## config.mk

```make
export PLATFORM = ihp-sg13g2
export DESIGN_NAME = pipelined_adder_flat
export DESIGN_NICKNAME = d
export VERILOG_FILES = /design/src/rtl/adder_pkg.sv /design/src/rtl/pipelined_adder_if.sv /design/src/rtl/adder_chunk.sv /design/src/rtl/pipelined_adder.sv /design/src/flat_wrapper.sv
export SDC_FILE = /design/constraint.sdc
export NUM_CORES = 1
export LEC_CHECK = 0
export ABC_AREA = 0
export BUFFER_PORTS_ARGS = -buffer_cell sg13g2_buf_2
export CAP_MARGIN = 20
export CORE_MARGIN = 35
export CORE_UTILIZATION = 55
export DETAILED_ROUTE_END_ITERATION = 8
export GPL_ROUTABILITY_DRIVEN = 0
export GPL_TIMING_DRIVEN = 0
export PLACE_DENSITY_LB_ADDON = 0.3
export SYNTH_ARGS = -nofsm -noshare
export SYNTH_HDL_FRONTEND = slang
export SYNTH_SLANG_ARGS = --single-unit
```

## constraint.sdc

```tcl
create_clock -name clk -period 1.6 [get_ports clk]
set_clock_uncertainty 0.15 [all_clocks]
set_input_delay 0.08 -clock clk [delete_from_list [all_inputs] [get_ports clk]]
set_output_delay 0.08 -clock clk [all_outputs]
set_load 0.03 [all_outputs]
```

## src/rtl/adder_pkg.sv

```systemverilog
`default_nettype none
// ============================================================================
// Module      : adder_pkg
// Description : Shared defaults and configuration check for pipelined_adder.
// Revision    : 1.0 - initial release
// ============================================================================
package adder_pkg;

    localparam int DEFAULT_WIDTH  = 16;
    localparam int DEFAULT_STAGES = 4;

    // True when the width/stage pair splits into equal chunks of at least one bit
    function automatic bit cfg_ok(input int width, input int stages);
        return (width >= 2) && (stages >= 1) && (stages <= width) &&
               ((width % stages) == 0);
    endfunction

endpackage
`default_nettype wire

```

## src/rtl/pipelined_adder_if.sv

```systemverilog
`default_nettype none
// ============================================================================
// Module      : pipelined_adder_if
// Description : Operand/result valid-ready bundle for pipelined_adder.
// Revision    : 1.0 - initial release
// ============================================================================
interface pipelined_adder_if #(
    parameter int WIDTH = 16
) ();

    logic             in_valid;
    logic             in_ready;
    logic [WIDTH-1:0] a;
    logic [WIDTH-1:0] b;
    logic             cin;
    logic             out_valid;
    logic             out_ready;
    logic [WIDTH-1:0] sum;
    logic             cout;
    logic             ovf;

    // Producer of operands / consumer of results
    modport master (
        output in_valid, a, b, cin, out_ready,
        input  in_ready, out_valid, sum, cout, ovf
    );

    // The adder itself
    modport slave (
        input  in_valid, a, b, cin, out_ready,
        output in_ready, out_valid, sum, cout, ovf
    );

endinterface
`default_nettype wire

```

## src/rtl/adder_chunk.sv

```systemverilog
`default_nettype none
// ============================================================================
// Module      : adder_chunk
// Description : Combinational CHUNK-bit ripple adder slice with carry-in,
//               carry-out and the carry entering its most significant bit.
// Revision    : 1.0 - initial release
// ============================================================================
module adder_chunk #(
    parameter int CHUNK = 4
) (
    input  wire logic [CHUNK-1:0] a,
    input  wire logic [CHUNK-1:0] b,
    input  wire logic             cin,
    output logic      [CHUNK-1:0] sum,
    output logic                  cout,
    output logic                  carry_msb
);

    logic [CHUNK:0] w_full;

    // One extra bit captures the carry out of the slice
    always_comb begin
        w_full    = {1'b0, a} + {1'b0, b} + {{CHUNK{1'b0}}, cin};
        sum       = w_full[CHUNK-1:0];
        cout      = w_full[CHUNK];
        // sum_i = a_i ^ b_i ^ carry_i, so the carry into the MSB falls out directly
        carry_msb = a[CHUNK-1] ^ b[CHUNK-1] ^ w_full[CHUNK-1];
    end

endmodule
`default_nettype wire

```

## src/rtl/pipelined_adder.sv

```systemverilog
`default_nettype none
// ============================================================================
// Module      : pipelined_adder
// Description : WIDTH-bit adder with carry-in split into STAGES registered
//               ripple chunks, valid/ready on both sides with full
//               backpressure; reports carry-out and signed overflow.
// Revision    : 1.0 - initial release
// ============================================================================
module pipelined_adder
    import adder_pkg::*;
#(
    parameter int WIDTH  = DEFAULT_WIDTH,
    parameter int STAGES = DEFAULT_STAGES
) (
    input wire logic         clk,
    input wire logic         rst,
    pipelined_adder_if.slave bus
);

    localparam int CHUNK = WIDTH / STAGES;

    if (!cfg_ok(WIDTH, STAGES)) begin : g_cfg_err
        $error("pipelined_adder: WIDTH must be >= 2 and a multiple of STAGES");
    end

    // Per-stage registers. Operands are stored pre-shifted so that the bits
    // still to be added always sit at [CHUNK-1:0] for the next stage.
    logic [STAGES-1:0] r_v;
    logic [WIDTH-1:0]  r_sum [STAGES];
    logic [WIDTH-1:0]  r_a   [STAGES];
    logic [WIDTH-1:0]  r_b   [STAGES];
    logic [STAGES-1:0] r_c;
    logic              r_ovf;

    // Stage inputs (what each stage would capture) and chunk results
    logic [STAGES:0]   w_ready;
    logic [STAGES-1:0] w_src_v;
    logic [STAGES-1:0] w_src_c;
    logic [WIDTH-1:0]  w_src_a   [STAGES];
    logic [WIDTH-1:0]  w_src_b   [STAGES];
    logic [WIDTH-1:0]  w_src_sum [STAGES];
    logic [CHUNK-1:0]  w_ca      [STAGES];
    logic [CHUNK-1:0]  w_cb      [STAGES];
    logic [CHUNK-1:0]  w_csum    [STAGES];
    logic [STAGES-1:0] w_cout;
    logic [STAGES-1:0] w_cmsb;
    logic [WIDTH-1:0]  w_nsum    [STAGES];
    logic              w_unused_bits;

    // Backpressure ripples from the output toward the input; bubbles collapse
    always_comb begin
        w_ready[STAGES] = bus.out_ready;
        for (int k = STAGES - 1; k >= 0; k--) begin
            w_ready[k] = !r_v[k] || w_ready[k+1];
        end
    end

    // Select each stage's source: the input port for stage 0, else the prior stage
    always_comb begin
        w_src_v[0]   = bus.in_valid;
        w_src_c[0]   = bus.cin;
        w_src_a[0]   = bus.a;
        w_src_b[0]   = bus.b;
        w_src_sum[0] = '0;
        for (int k = 1; k < STAGES; k++) begin
            w_src_v[k]   = r_v[k-1];
            w_src_c[k]   = r_c[k-1];
            w_src_a[k]   = r_a[k-1];
            w_src_b[k]   = r_b[k-1];
            w_src_sum[k] = r_sum[k-1];
        end
        for (int k = 0; k < STAGES; k++) begin
            w_ca[k] = w_src_a[k][CHUNK-1:0];
            w_cb[k] = w_src_b[k][CHUNK-1:0];
        end
    end

    for (genvar k = 0; k < STAGES; k++) begin : g_chunk
        adder_chunk #(
            .CHUNK (CHUNK)
        ) u_chunk (
            .a         (w_ca[k]),
            .b         (w_cb[k]),
            .cin       (w_src_c[k]),
            .sum       (w_csum[k]),
            .cout      (w_cout[k]),
            .carry_msb (w_cmsb[k])
        );
    end

    // Merge each chunk result into the partial sum carried down the pipe
    always_comb begin
        for (int k = 0; k < STAGES; k++) begin
            w_nsum[k]                  = w_src_sum[k];
            w_nsum[k][k*CHUNK +: CHUNK] = w_csum[k];
        end
    end

    // Only the last stage's carry-into-MSB matters, and its operand registers are never consumed
    always_comb begin
        w_unused_bits = ^r_a[STAGES-1] ^ ^r_b[STAGES-1];
        for (int k = 0; k < STAGES - 1; k++) begin
            w_unused_bits = w_unused_bits ^ w_cmsb[k];
        end
    end

    // Stage registers advance only when ready; data loads only with a valid op
    always_ff @(posedge clk) begin
        if (rst) begin
            r_v   <= '0;
            r_c   <= '0;
            r_ovf <= 1'b0;
            for (int k = 0; k < STAGES; k++) begin
                r_sum[k] <= '0;
                r_a[k]   <= '0;
                r_b[k]   <= '0;
            end
        end else begin
            for (int k = 0; k < STAGES; k++) begin
                if (w_ready[k]) begin
                    r_v[k] <= w_src_v[k];
                    if (w_src_v[k]) begin
                        r_sum[k] <= w_nsum[k];
                        r_a[k]   <= w_src_a[k] >> CHUNK;
                        r_b[k]   <= w_src_b[k] >> CHUNK;
                        r_c[k]   <= w_cout[k];
                    end
                end
            end
            if (w_ready[STAGES-1] && w_src_v[STAGES-1]) begin
                r_ovf <= w_cmsb[STAGES-1] ^ w_cout[STAGES-1];
            end
        end
    end

    // Results come straight from the last stage's registers
    always_comb begin
        bus.in_ready  = w_ready[0] && !rst;
        bus.out_valid = r_v[STAGES-1];
        bus.sum       = r_sum[STAGES-1];
        bus.cout      = r_c[STAGES-1];
        bus.ovf       = r_ovf;
    end

endmodule
`default_nettype wire

```

## src/flat_wrapper.sv

```systemverilog
// flat-port wrapper written by rule: the top's interface ports become plain ports
module pipelined_adder_flat import adder_pkg::*;
#(
    parameter int WIDTH  = DEFAULT_WIDTH,
    parameter int STAGES = DEFAULT_STAGES
)
  (clk, rst, bus_in_valid, bus_a, bus_b, bus_cin, bus_out_ready, bus_in_ready, bus_out_valid, bus_sum, bus_cout, bus_ovf);
  pipelined_adder_if #(.WIDTH(WIDTH)) bus_i ();
  input wire logic clk;
  input wire logic rst;
  input wire logic [$bits(bus_i.in_valid)-1:0] bus_in_valid;
  input wire logic [$bits(bus_i.a)-1:0] bus_a;
  input wire logic [$bits(bus_i.b)-1:0] bus_b;
  input wire logic [$bits(bus_i.cin)-1:0] bus_cin;
  input wire logic [$bits(bus_i.out_ready)-1:0] bus_out_ready;
  output wire logic [$bits(bus_i.in_ready)-1:0] bus_in_ready;
  output wire logic [$bits(bus_i.out_valid)-1:0] bus_out_valid;
  output wire logic [$bits(bus_i.sum)-1:0] bus_sum;
  output wire logic [$bits(bus_i.cout)-1:0] bus_cout;
  output wire logic [$bits(bus_i.ovf)-1:0] bus_ovf;
  assign bus_i.in_valid = bus_in_valid;
  assign bus_i.a = bus_a;
  assign bus_i.b = bus_b;
  assign bus_i.cin = bus_cin;
  assign bus_i.out_ready = bus_out_ready;
  assign bus_in_ready = bus_i.in_ready;
  assign bus_out_valid = bus_i.out_valid;
  assign bus_sum = bus_i.sum;
  assign bus_cout = bus_i.cout;
  assign bus_ovf = bus_i.ovf;
  pipelined_adder #(.WIDTH(WIDTH), .STAGES(STAGES)) u_core (.clk(clk), .rst(rst), .bus(bus_i));
endmodule
```

==> metrics.md, run 1 <==
| Metric | Value |
|---|---|
| Status | `complete, but fails checks` |
| Failing checks | `max-fanout violations, negative setup slack` |
| Latest clock arrival within the worst-skew pair | `0.34 ns` |
| Slowest library cell on the worst path | `dfrbpq_2` |
| Worst path top cell family by delay | `buffers and inverters` |
| DP Area | `9410 µm²` |
| Total CTS buffers | `17` |
| Gr usage total | `0.0599` |
| Flops & latches, synth | `97` |
| Crit path time final | `between 1.5 and 2 ns` |
| GR Overflow Total | `0` |
| Rows | `31` |
| Vert. Die Dim | `about 190 µm` |
| Slew @ Worst Pin | `0.242 ns` |
| Ys Warns | `1` |
| Worst path bufs/invs | `4` |
| DRT Pass-1 Iters | `4` |
| Critical path endpoint category | `flip-flop` |
| Relative slew slack | `0.903` |
| Main synth FF type | `dfrbpq_1` |
| Clock tree buffer depth | `2` |
| Final setup vio count | `2` |
| Number of remaining DRC errors | `0` |
| Initial antenna violation count | `0` |
| First-pass GRT wire length | `24900 µm` |
| N_taps | `0` |
| Power Density | `472 nW/µm²` |
| Post-synthesis sequential area ratio | `0.589` |
| Multi-input gate area | `2490 µm²` |
| Antenna cells | `0` |
| Final hold violations | `0` |
| Count leader, synth | `dfrbpq_1` |
| CTS Sinks | `between 90 and 100` |
| Layout cell share with drive strength beyond 1 | `0.151` |
| Largest cells by area after synthesis | `dfrbpq_1 59%, a22oi_1 11%, inv_1 5.9%` |
| Die Wd | `191 µm` |
| P_leak | `around 0.29 µW` |
| Fillcell total | `approximately 530` |
| Fmax | `606 MHz` |
| Slowest stage delay, CP | `roughly 0.20 ns` |
| WP data required | `1.63 ns` |
| WHS | `0.108 ns` |
| Post-synth top area share | `0.589` |
| Clock slew at reported path FFs | `approximately 0.040 ns` |
| Synth area leader | `dfrbpq_1` |
| Mean Syn Cell Area | `17.7 µm²` |
| Initial Util | `0.569` |
| RSZ-0062 raised after global routing | `yes` |
| Final nets | `roughly 750` |
| Tcrit/Tclk final | `1.03` |
| Vias in the first global route | `roughly 3.7k` |
| Critical path class | `reg2reg` |
| Max-fanout violation count | `1` |
| Core Area | `roughly 14000 µm²` |
| Pin count of the biggest net entering global routing | `17` |
| Placed wire-length estimate | `around 12000 µm` |
| Post-route design area | `11000 µm²` |
| Root Buffer | `buf_4` |
| Total power | `5180 µW` |
| Worst hold path type | `in2reg` |
| Vias/cell | `around 5.5` |
| I/O Pins | `57` |
| Layout area overhead | `36.0%` |
| Number of H-tree levels | `4` |
| Syn Std Cell Area | `around 8000 µm²` |
| Final wirelength | `18000 µm` |
| Die ar. | `36500 µm²` |
| Post-route ant nets | `0` |
| Port-buffer cells | `55` |
| Distinct cells, synth | `32` |
| Maxcap violations | `0` |
| Setup WS post-layout | `-0.0489 ns` |
| Post-Synthesis Cells | `456` |
| Worst Setup Start Kind | `flip-flop` |
| Crit path DAT | `~1.7 ns` |
| Starting DRC count in detailed routing | `240` |
| Routed length per instance | `24.7 µm` |
| CP Max Fanout | `4` |
| Reg2reg setup slack | `-0.05 ns` |
| CTS tree | `done` |
| Via count | `3995` |
| Critical path cell sequence | `buf_1, nand3b_1, buf_2, o21ai_1, buf_1, buf_2, nor3_1, a22oi_1, nand4_1` |
| Count of pins over their slew limit | `0` |
| Synth top cells by count | `97 x dfrbpq_1, 87 x inv_1, 83 x a22oi_1` |
| Max VDD drop | `around 9.4 mV` |
| Seq. cell area | `~4800 µm²` |
## worst register-to-register path, stage delays in order (launching register included)
cell      delay, ns
dfrbpq_2       0.20
buf_1          0.07
nand3b_1       0.15
buf_2          0.12
o21ai_1        0.20
buf_1          0.13
buf_2          0.10
nor3_1         0.06
a22oi_1        0.14
nand4_1        0.18
## cells by family (layout without fill, tap and decap cells)
| logic type | after synthesis | in the layout | synth area share |
|---|---|---|---|
| AO/OA/AOI/OAI | 122 | 122 | 0.159 |
| buffers and inverters | 122 | 298 | 0.105 |
| flip-flops | 97 | 97 | 0.589 |
| AND/OR/NAND/NOR | 86 | 86 | 0.0954 |
| XOR/XNOR | 28 | 28 | 0.0504 |
| other | 1 | 97 | 0.000900 |
## flip-flops by register name (all words and copies together), names as in the netlist
register,flops
u_core.r_c,4
u_core.r_a,24
u_core.bus.ovf,1
u_core.r_b,24
u_core.r_v,4
u_core.r_sum,40
## cell usage in the layout, fill, tap and decap left out, types with 12 or more instances in the layout
cell	synthesis	layout
dlygate4sd3_1	0	39
dfrbpq_1	97	96
nand2_1	18	17
tiehi	1	97
buf_4	3	12
nor2_1	18	18
a21oi_1	19	18
buf_2	3	65
inv_1	87	102
buf_8	1	20
xnor2_1	25	25
o21ai_1	13	13
a22oi_1	83	83
buf_1	26	55
## per-stage QoR
step	util	instances	setup TNS, ns	setup slack (ns)
floorplan	-	552	0	0.205
finish	0.774	728	-0.0579	-0.0489
global route	0.774	728	-1.73	-0.197
CTS	0.753	712	0	0.0107
detailed placement	0.664	627	-8.13	-0.347
global placement	0.653	607	0	0.0742
## routing by layer
metal / up-vias / share of wire / wire (µm) / track usage
Metal5: - / 0.0033 / 60 / 0
Metal4: 6 / 0.094 / 1680 / 0.00513
Metal3: 188 / 0.39 / 6990 / 0.0875
Metal2: 1761 / 0.51 / 9270 / 0.155
Metal1: 2040 / - / - / -
## area by class of cell
cell class | count | share of cell area
Sequential cell | 97 | 0.433
Timing Repair Buffer | 144 | 0.154
Clock inverter | 15 | 0.00744
Clock buffer | 17 | 0.0357
Multi-Input combinational cell | 236 | 0.227
Buffer | 35 | 0.0354
Tie cell | 97 | 0.0642
Inverter | 87 | 0.0432
## power by group
part	internal (µW)	switching (µW)
Combinational	196	184
Sequential	3360	37.4
Clock	783	616
Total	4340	837
## final timing paths
path / startpoint / endpoint / cells past startpoint
worst min-delay path: bus_b[1] / u_core.r_c[0] / 5
worst max-delay path: u_core.r_v[3] / u_core.r_sum[0][23] / 9
worst max register to register: u_core.r_v[3] / u_core.r_sum[0][23] / 9
worst min register to register: u_core.r_sum[0][62] / u_core.r_sum[0][62] / 2
## what timing repair did
action                                  CTS  global route
endpoints found under the hold margin    35             0
pin swaps                                 3            15
setup buffers                            12            20
hold buffers                             41             0
resized for setup                        12            32
endpoints found under the setup margin   41            40
Power figures use the tool's default switching activity.
==> inputs of run 2 (changes only) <==
clock period = 2.1 ns   (was 1.6 ns; I/O delays follow)
==> run 2 against run 1 <==
Critical path type unchanged. Count of clock-buffer cells in the layout stayed put. Flip-flop and latch count is the same. The flow finishes with violations (max-fanout violations). Worst setup slack gained 0.17 ns. Wire length is 11% lower. Final cell count fell by 3.0%. Sequential power fell by 24%. Fmax is 17% lower. Combinational power decreased by 32%.
==> metrics.md, run 2 (synthesized netlist as in run 1, its figures left out) <==
| Metric | Value |
|---|---|
| CTS tree | `done` |
| Worst Setup Start Kind | `flip-flop` |
| Maxcap violations | `0 (unchanged)` |
| Antenna cells | `0 (unchanged)` |
| WP data required | `2.17 ns (+0.54 ns)` |
| GR Overflow Total | `0 (unchanged)` |
| Max-fanout violation count | `1 (unchanged)` |
| Top flop regs | `u_core.r_sum: 40 flops, u_core.r_a: 24 flops, u_core.r_b: 24 flops` |
| Clock power frac | `0.271 (about the same)` |
| Total CTS buffers | `17 (unchanged)` |
| Comb power frac | `0.066 (-0.007)` |
| CTS Sinks | `97 (unchanged)` |
| Final nets | `730 (-2.9%)` |
| Number of remaining DRC errors | `0 (unchanged)` |
| Fmax | `505 MHz (-17%)` |
| Post-route ant nets | `0 (unchanged)` |
| Layout area overhead | `31.5%` |
| Vias in the first global route | `3589 (-2.1%)` |
| Finished Layout Cells | `706 (-3.0%)` |
| I/O Pins | `57 (unchanged)` |
| Vert. Die Dim | `191 µm (unchanged)` |
| Highest metal used | `Metal4` |
| Reg2reg setup slack | `0.12 ns (+0.17 ns)` |
| Power Density | `368 nW/µm² (-22%)` |
| Placed wire-length estimate | `12100 µm (unchanged)` |
| Max FFs per register | `40 (unchanged)` |
| Slew @ Worst Pin | `0.342 ns (+0.100 ns)` |
| Fillcell total | `578 (+8.4%)` |
| Port-buffer cells | `55 (unchanged)` |
| Clock tree buffer depth | `2 (unchanged)` |
| Layout cell share with drive strength beyond 1 | `0.123 (-0.0279)` |
| Most frequent cells in the layout | `102 x inv_1, 97 x dfrbpq_1, 97 x tiehi, 83 x a22oi_1, 60 x buf_2` |
| DRT Pass-1 Iters | `4 (unchanged)` |
| Rows | `31 (unchanged)` |
| Setup_tns | `0 ns (+0.0579 ns)` |
| Core Area | `14200 µm² (unchanged)` |
| Final setup vio count | `0 (-2)` |
| N_taps | `0 (unchanged)` |
| Clock slew at reported path FFs | `0.04 ns (about the same)` |
| Commonest non-fill, non-tap cell in the layout | `inv_1` |
| Sequential Power Share | `0.663 (+0.006)` |
| Relative slew slack | `0.863 (-0.0400)` |
| Vias/cell | `5.28 (-3.7%)` |
| Max VDD drop | `4.21 mV (-55%)` |
| Top reg by flops | `u_core.r_sum` |
| Crit path DAT | `2.05 ns (+0.37 ns)` |
| Gr usage total | `0.0583 (-0.00164)` |
| Routed Metal3 length | `6670 µm (-4.6%)` |
| Root Buffer | `buf_4` |
| Initial antenna violation count | `0 (unchanged)` |
| Count of pins over their slew limit | `0 (unchanged)` |
| Critical path endpoint category | `flip-flop` |
| Status | `complete, but fails checks` |
| Initial Util | `0.569 (unchanged)` |
| Pin count of the biggest net entering global routing | `17 (unchanged)` |
| Final wirelength | `16000 µm (-11%)` |
| Metal4 WL | `708 µm (-58%)` |
| First-pass GRT wire length | `24300 µm (-2.3%)` |
| RSZ-0062 raised after global routing | `no` |
| Crit path time final | `1.98 ns (+0.331 ns)` |
| Latest clock arrival within the worst-skew pair | `0.34 ns (about the same)` |
| Final hold violations | `0 (unchanged)` |
| Final core utilization | `0.748 (-0.0256)` |
| Die ar. | `36500 µm² (unchanged)` |
| Die Wd | `191 µm (unchanged)` |
| Critical path class | `reg2reg` |
| Starting DRC count in detailed routing | `182 (-24%)` |
| Tcrit/Tclk final | `0.943 (-0.0877)` |
| Power Internal | `3290 µW (-24%)` |
| Worst hold path type | `in2reg` |
| Via count | `3731 (-6.6%)` |
| P_leak | `0.303 µW (+4.2%)` |
| Number of H-tree levels | `4 (unchanged)` |
| DRT Metal2 WL | `8640 µm (-6.8%)` |
| Routed length per instance | `22.7 µm (-8.3%)` |
| NetSw | `614 µW (-27%)` |
| # placed instances | `627 (unchanged)` |
| CP Max Fanout | `6 (+2)` |
| Switch share | `0.157 (-0.00422)` |
| Failing checks | `max-fanout violations` |
==> run 2: path summary, 6_finish.rpt <==
path	startpoint	end	cells after the start
min	bus_b[2]	u_core.r_sum[0][3]	4
min reg2reg	u_core.r_sum[0][62]	u_core.r_sum[0][62]	2
max	u_core.r_v[2]	u_core.r_c[0]	9
max reg2reg	u_core.r_v[2]	u_core.r_c[0]	9
==> run 2: repair_timing <==
action,CTS,global route
hold buffers,41,0
resized for setup,0,1
setup buffers,0,6
endpoints found under the hold margin,35,0
endpoints found under the setup margin,0,9
==> run 2: power by group through the flow <==
stage / Combinational [µW] / Sequential [µW] / Clock, µW
floorplan: 125 / 2610 / 0
global route: 281 / 2590 / 1150
detailed placement: 190 / 2620 / 0
finish: 259 / 2590 / 1060
global placement: 172 / 2610 / 0
CTS: 248 / 2590 / 1080
==> run 2: area by class of cell <==
type	count	area [µm²]	area share
Clock buffer	17	392	0.0370
Tie cell	97	704	0.0664
Sequential cell	97	4750	0.448
Buffer	35	374	0.0352
Clock inverter	15	81.6	0.00770
Timing Repair Buffer	122	1370	0.129
Inverter	87	474	0.0447
Multi-Input combinational cell	236	2460	0.232
==> run 2: metrics by stage <==
stage,setup WS (ns),total power (µW),area [µm²],hold slack (ns)
2_1_floorplan,0.705,2730,8760,0.0658
5_1_grt,0.0335,4020,10600,0.0469
4_1_cts,0.104,3920,10600,0.0154
6_report,0.120,3900,10600,0.0538
3_3_place_gp,0.574,2790,9260,0.122
3_5_place_dp,0.153,2810,9410,0.126
==> run 2: worst max-delay path, cell delays in order, from the launching register on <==
cell and delay, ns:
dfrbpq_1 0.23, nand3b_1 0.11, buf_4 0.10, nor3_1 0.16
nor3_1 0.11, buf_2 0.11, nand3_1 0.04, dlygate4sd3_1 0.37
nand3_1 0.09, dlygate4sd3_1 0.40
==> run 2: metal layers <==
metal / GRT usage / vias up
Metal1: - / 1993
Metal2: 0.150 / 1631
Metal3: 0.0869 / 107
Metal4: 0.00250 / 0
Metal5: 0 / -
==> inputs of run 3 (changes only) <==
BUFFER_PORTS_ARGS = -buffer_cell sg13g2_buf_1   (was -buffer_cell sg13g2_buf_2)
CORE_UTILIZATION = 33   (was 55)
==> run 3 against run 2 <==
The flow still finishes with violations (max-fanout violations). First-iteration DRC count down 7.7%. Clock power is 62% higher. Flip-flop and latch count unchanged. Largest power group unchanged. Count of clock-buffer cells in the layout is the same. Fmax is 7.3% higher. Largest cell class unchanged. Hold slack worse by 0.036 ns. Critical path depth grew 2. Power rose by 16%.
==> metrics.md, run 3 (synthesized netlist as in run 1, its figures left out) <==
| Metric | Value |
|---|---|
| Post-route design area | `10600 µm² (+0.38%)` |
| Initial Util | `0.342 (-0.227)` |
| Vert. Die Dim | `226 µm (+18%)` |
| DRT Metal2 WL | `8630 µm (-0.19%)` |
| Final nets | `714 (-2.2%)` |
| Power Density | `427 nW/µm² (+16%)` |
| Worst Setup Start Kind | `input pin` |
| Metal4 WL | `233 µm (-67%)` |
| Final wirelength | `15600 µm (-2.9%)` |
| First-pass GRT wire length | `23700 µm (-2.5%)` |
| Critical path class | `in2reg` |
| CP Max Fanout | `8 (+2)` |
| DP Area | `9310 µm² (-1.1%)` |
| Post-Place Worst Slack | `0.284 ns (+0.131 ns)` |
| Total CTS buffers | `17 (unchanged)` |
| Routed length per instance | `22.5 µm (-0.63%)` |
| WP data required | `2.13 ns (-0.04 ns)` |
| GR Overflow Total | `0 (unchanged)` |
| WHS | `0.0180 ns (-0.0358 ns)` |
| Crit path time final | `1.85 ns (-0.135 ns)` |
| Post-route ant nets | `0 (unchanged)` |
| Max-fanout violation count | `1 (unchanged)` |
| Relative slew slack | `0.887 (+0.0238)` |
| Max FFs per register | `40 (unchanged)` |
| Initial antenna violation count | `0 (unchanged)` |
| Gr usage total | `0.0412 (-0.0171)` |
| Layout area overhead | `32.0%` |
| P_leak | `0.867 µW (+190%)` |
| RSZ-0062 raised after global routing | `no` |
| Final setup vio count | `0 (unchanged)` |
| Maxcap violations | `0 (unchanged)` |
| CTS Sinks | `97 (unchanged)` |
| Core Area | `23600 µm² (+66%)` |
| Status | `complete, but fails checks` |
| Clock tree buffer depth | `2 (unchanged)` |
| Top flop regs | `u_core.r_sum: 40 flops, u_core.r_a: 24 flops, u_core.r_b: 24 flops` |
| Starting DRC count in detailed routing | `168 (-7.7%)` |
| Fillcell total | `1402 (+140%)` |
| DRT Pass-1 Iters | `4 (unchanged)` |
| Worst hold path type | `in2reg` |
| Post-cts sizing count | `0 (unchanged)` |
| Routed Metal3 length | `6700 µm (+0.46%)` |
| Antenna cells | `0 (unchanged)` |
| Top reg by flops | `u_core.r_sum` |
| Latest clock arrival within the worst-skew pair | `0.30 ns (-0.04 ns)` |
| Port-buffer cells | `55 (unchanged)` |
| Commonest non-fill, non-tap cell in the layout | `inv_1` |
| Hold Buf Count CTS | `31 (-24%)` |
| Setup WS post-layout | `0.255 ns (+0.135 ns)` |
| Vias/cell | `5.07 (-4.0%)` |
| Root Buffer | `buf_8` |
| Final hold violations | `0 (unchanged)` |
| Crit path DAT | `1.87 ns (-0.18 ns)` |
| Clock slew at reported path FFs | `0.03 ns (about the same)` |
| Failing checks | `max-fanout violations` |
| N_taps | `0 (unchanged)` |
| Via count | `3499 (-6.2%)` |
| Count of pins over their slew limit | `0 (unchanged)` |
| CTS tree | `done` |
| Slew @ Worst Pin | `0.283 ns (-0.0597 ns)` |
| Placed wire-length estimate | `12400 µm (+2.4%)` |
| Critical path endpoint category | `flip-flop` |
| Die ar. | `51200 µm² (+40%)` |
| Fmax | `542 MHz (+7.3%)` |
| Rows | `40 (+29%)` |
| Max VDD drop | `6.71 mV (+60%)` |
| Tcrit/Tclk final | `0.879 (-0.0643)` |
| I/O Pins | `57 (unchanged)` |
| Number of H-tree levels | `4 (unchanged)` |
| Setup_tns | `0 ns (unchanged)` |
| Most frequent cells in the layout | `102 x inv_1, 101 x buf_1, 97 x dfrbpq_1, 97 x tiehi, 83 x a22oi_1` |
| Die Wd | `226 µm (+18%)` |
| Pin count of the biggest net entering global routing | `17 (unchanged)` |
| Vias in the first global route | `3586 (-0.084%)` |
| Layout cell share with drive strength beyond 1 | `0.0420 (-0.0812)` |
| Post-CTS Setup Bufs | `0 (unchanged)` |
| Number of remaining DRC errors | `0 (unchanged)` |
run 3: cell count changes in the layout (fill, tap and decap cells not counted):
cell	delta
buf_1	+52
buf_4	-2
dlygate4sd3_1	-10
buf_8	-15
buf_16	+16
buf_2	-57
run 3: cell type report:
class                      instances  area, µm²  area share
buffer                            35        374      0.0351
sequential                        97       4750       0.446
tie                               97        704      0.0661
clock buffer                      17        749      0.0704
multi-input combinational        236       2460       0.231
timing repair buffer             106       1050      0.0987
inverter                          87        474      0.0445
clock inverter                    15       81.6     0.00767
run 3: power by group:
group,switching (µW),internal (µW)
registers,26.3,2570
logic,119,104
clock network,562,1160
run 3: worst paths after layout:
kind	startpoint	slack (ns)	cells past startpoint	to
min reg2reg	u_core.r_sum[0][62]	0.13	2	u_core.r_sum[0][62]
max reg2reg	u_core.r_v[3]	0.28	9	u_core.r_b[0][10]
min	bus_a[2]	0.02	4	u_core.r_sum[0][2]
max	bus_out_ready	0.25	11	u_core.r_b[0][10]
run 3: per-stage QoR:
step | total power [µW] | utilization | cells
global placement | 2790 | 0.388 | 607
CTS | 4570 | 0.451 | 690
detailed placement | 2800 | 0.395 | 627
global route | 4670 | 0.451 | 690
finish | 4540 | 0.451 | 690
floorplan | 2730 | - | 552
run 3: per-layer routing:
| layer | global-route usage | part of all wire |
|---|---|---|
| Metal5 | 0 | 0 |
| Metal2 | 0.104 | 0.55 |
| Metal4 | 0 | 0.015 |
| Metal3 | 0.0649 | 0.43 |
run 3: critical path, cell delays in order:
cell	delay, ns
dlygate4sd3_1	0.38
buf_1	0.09
nor2b_1	0.10
nand4_1	0.21
a21oi_1	0.15
buf_2	0.12
buf_1	0.18
buf_2	0.15
buf_1	0.21
a22oi_1	0.13
inv_1	0.05
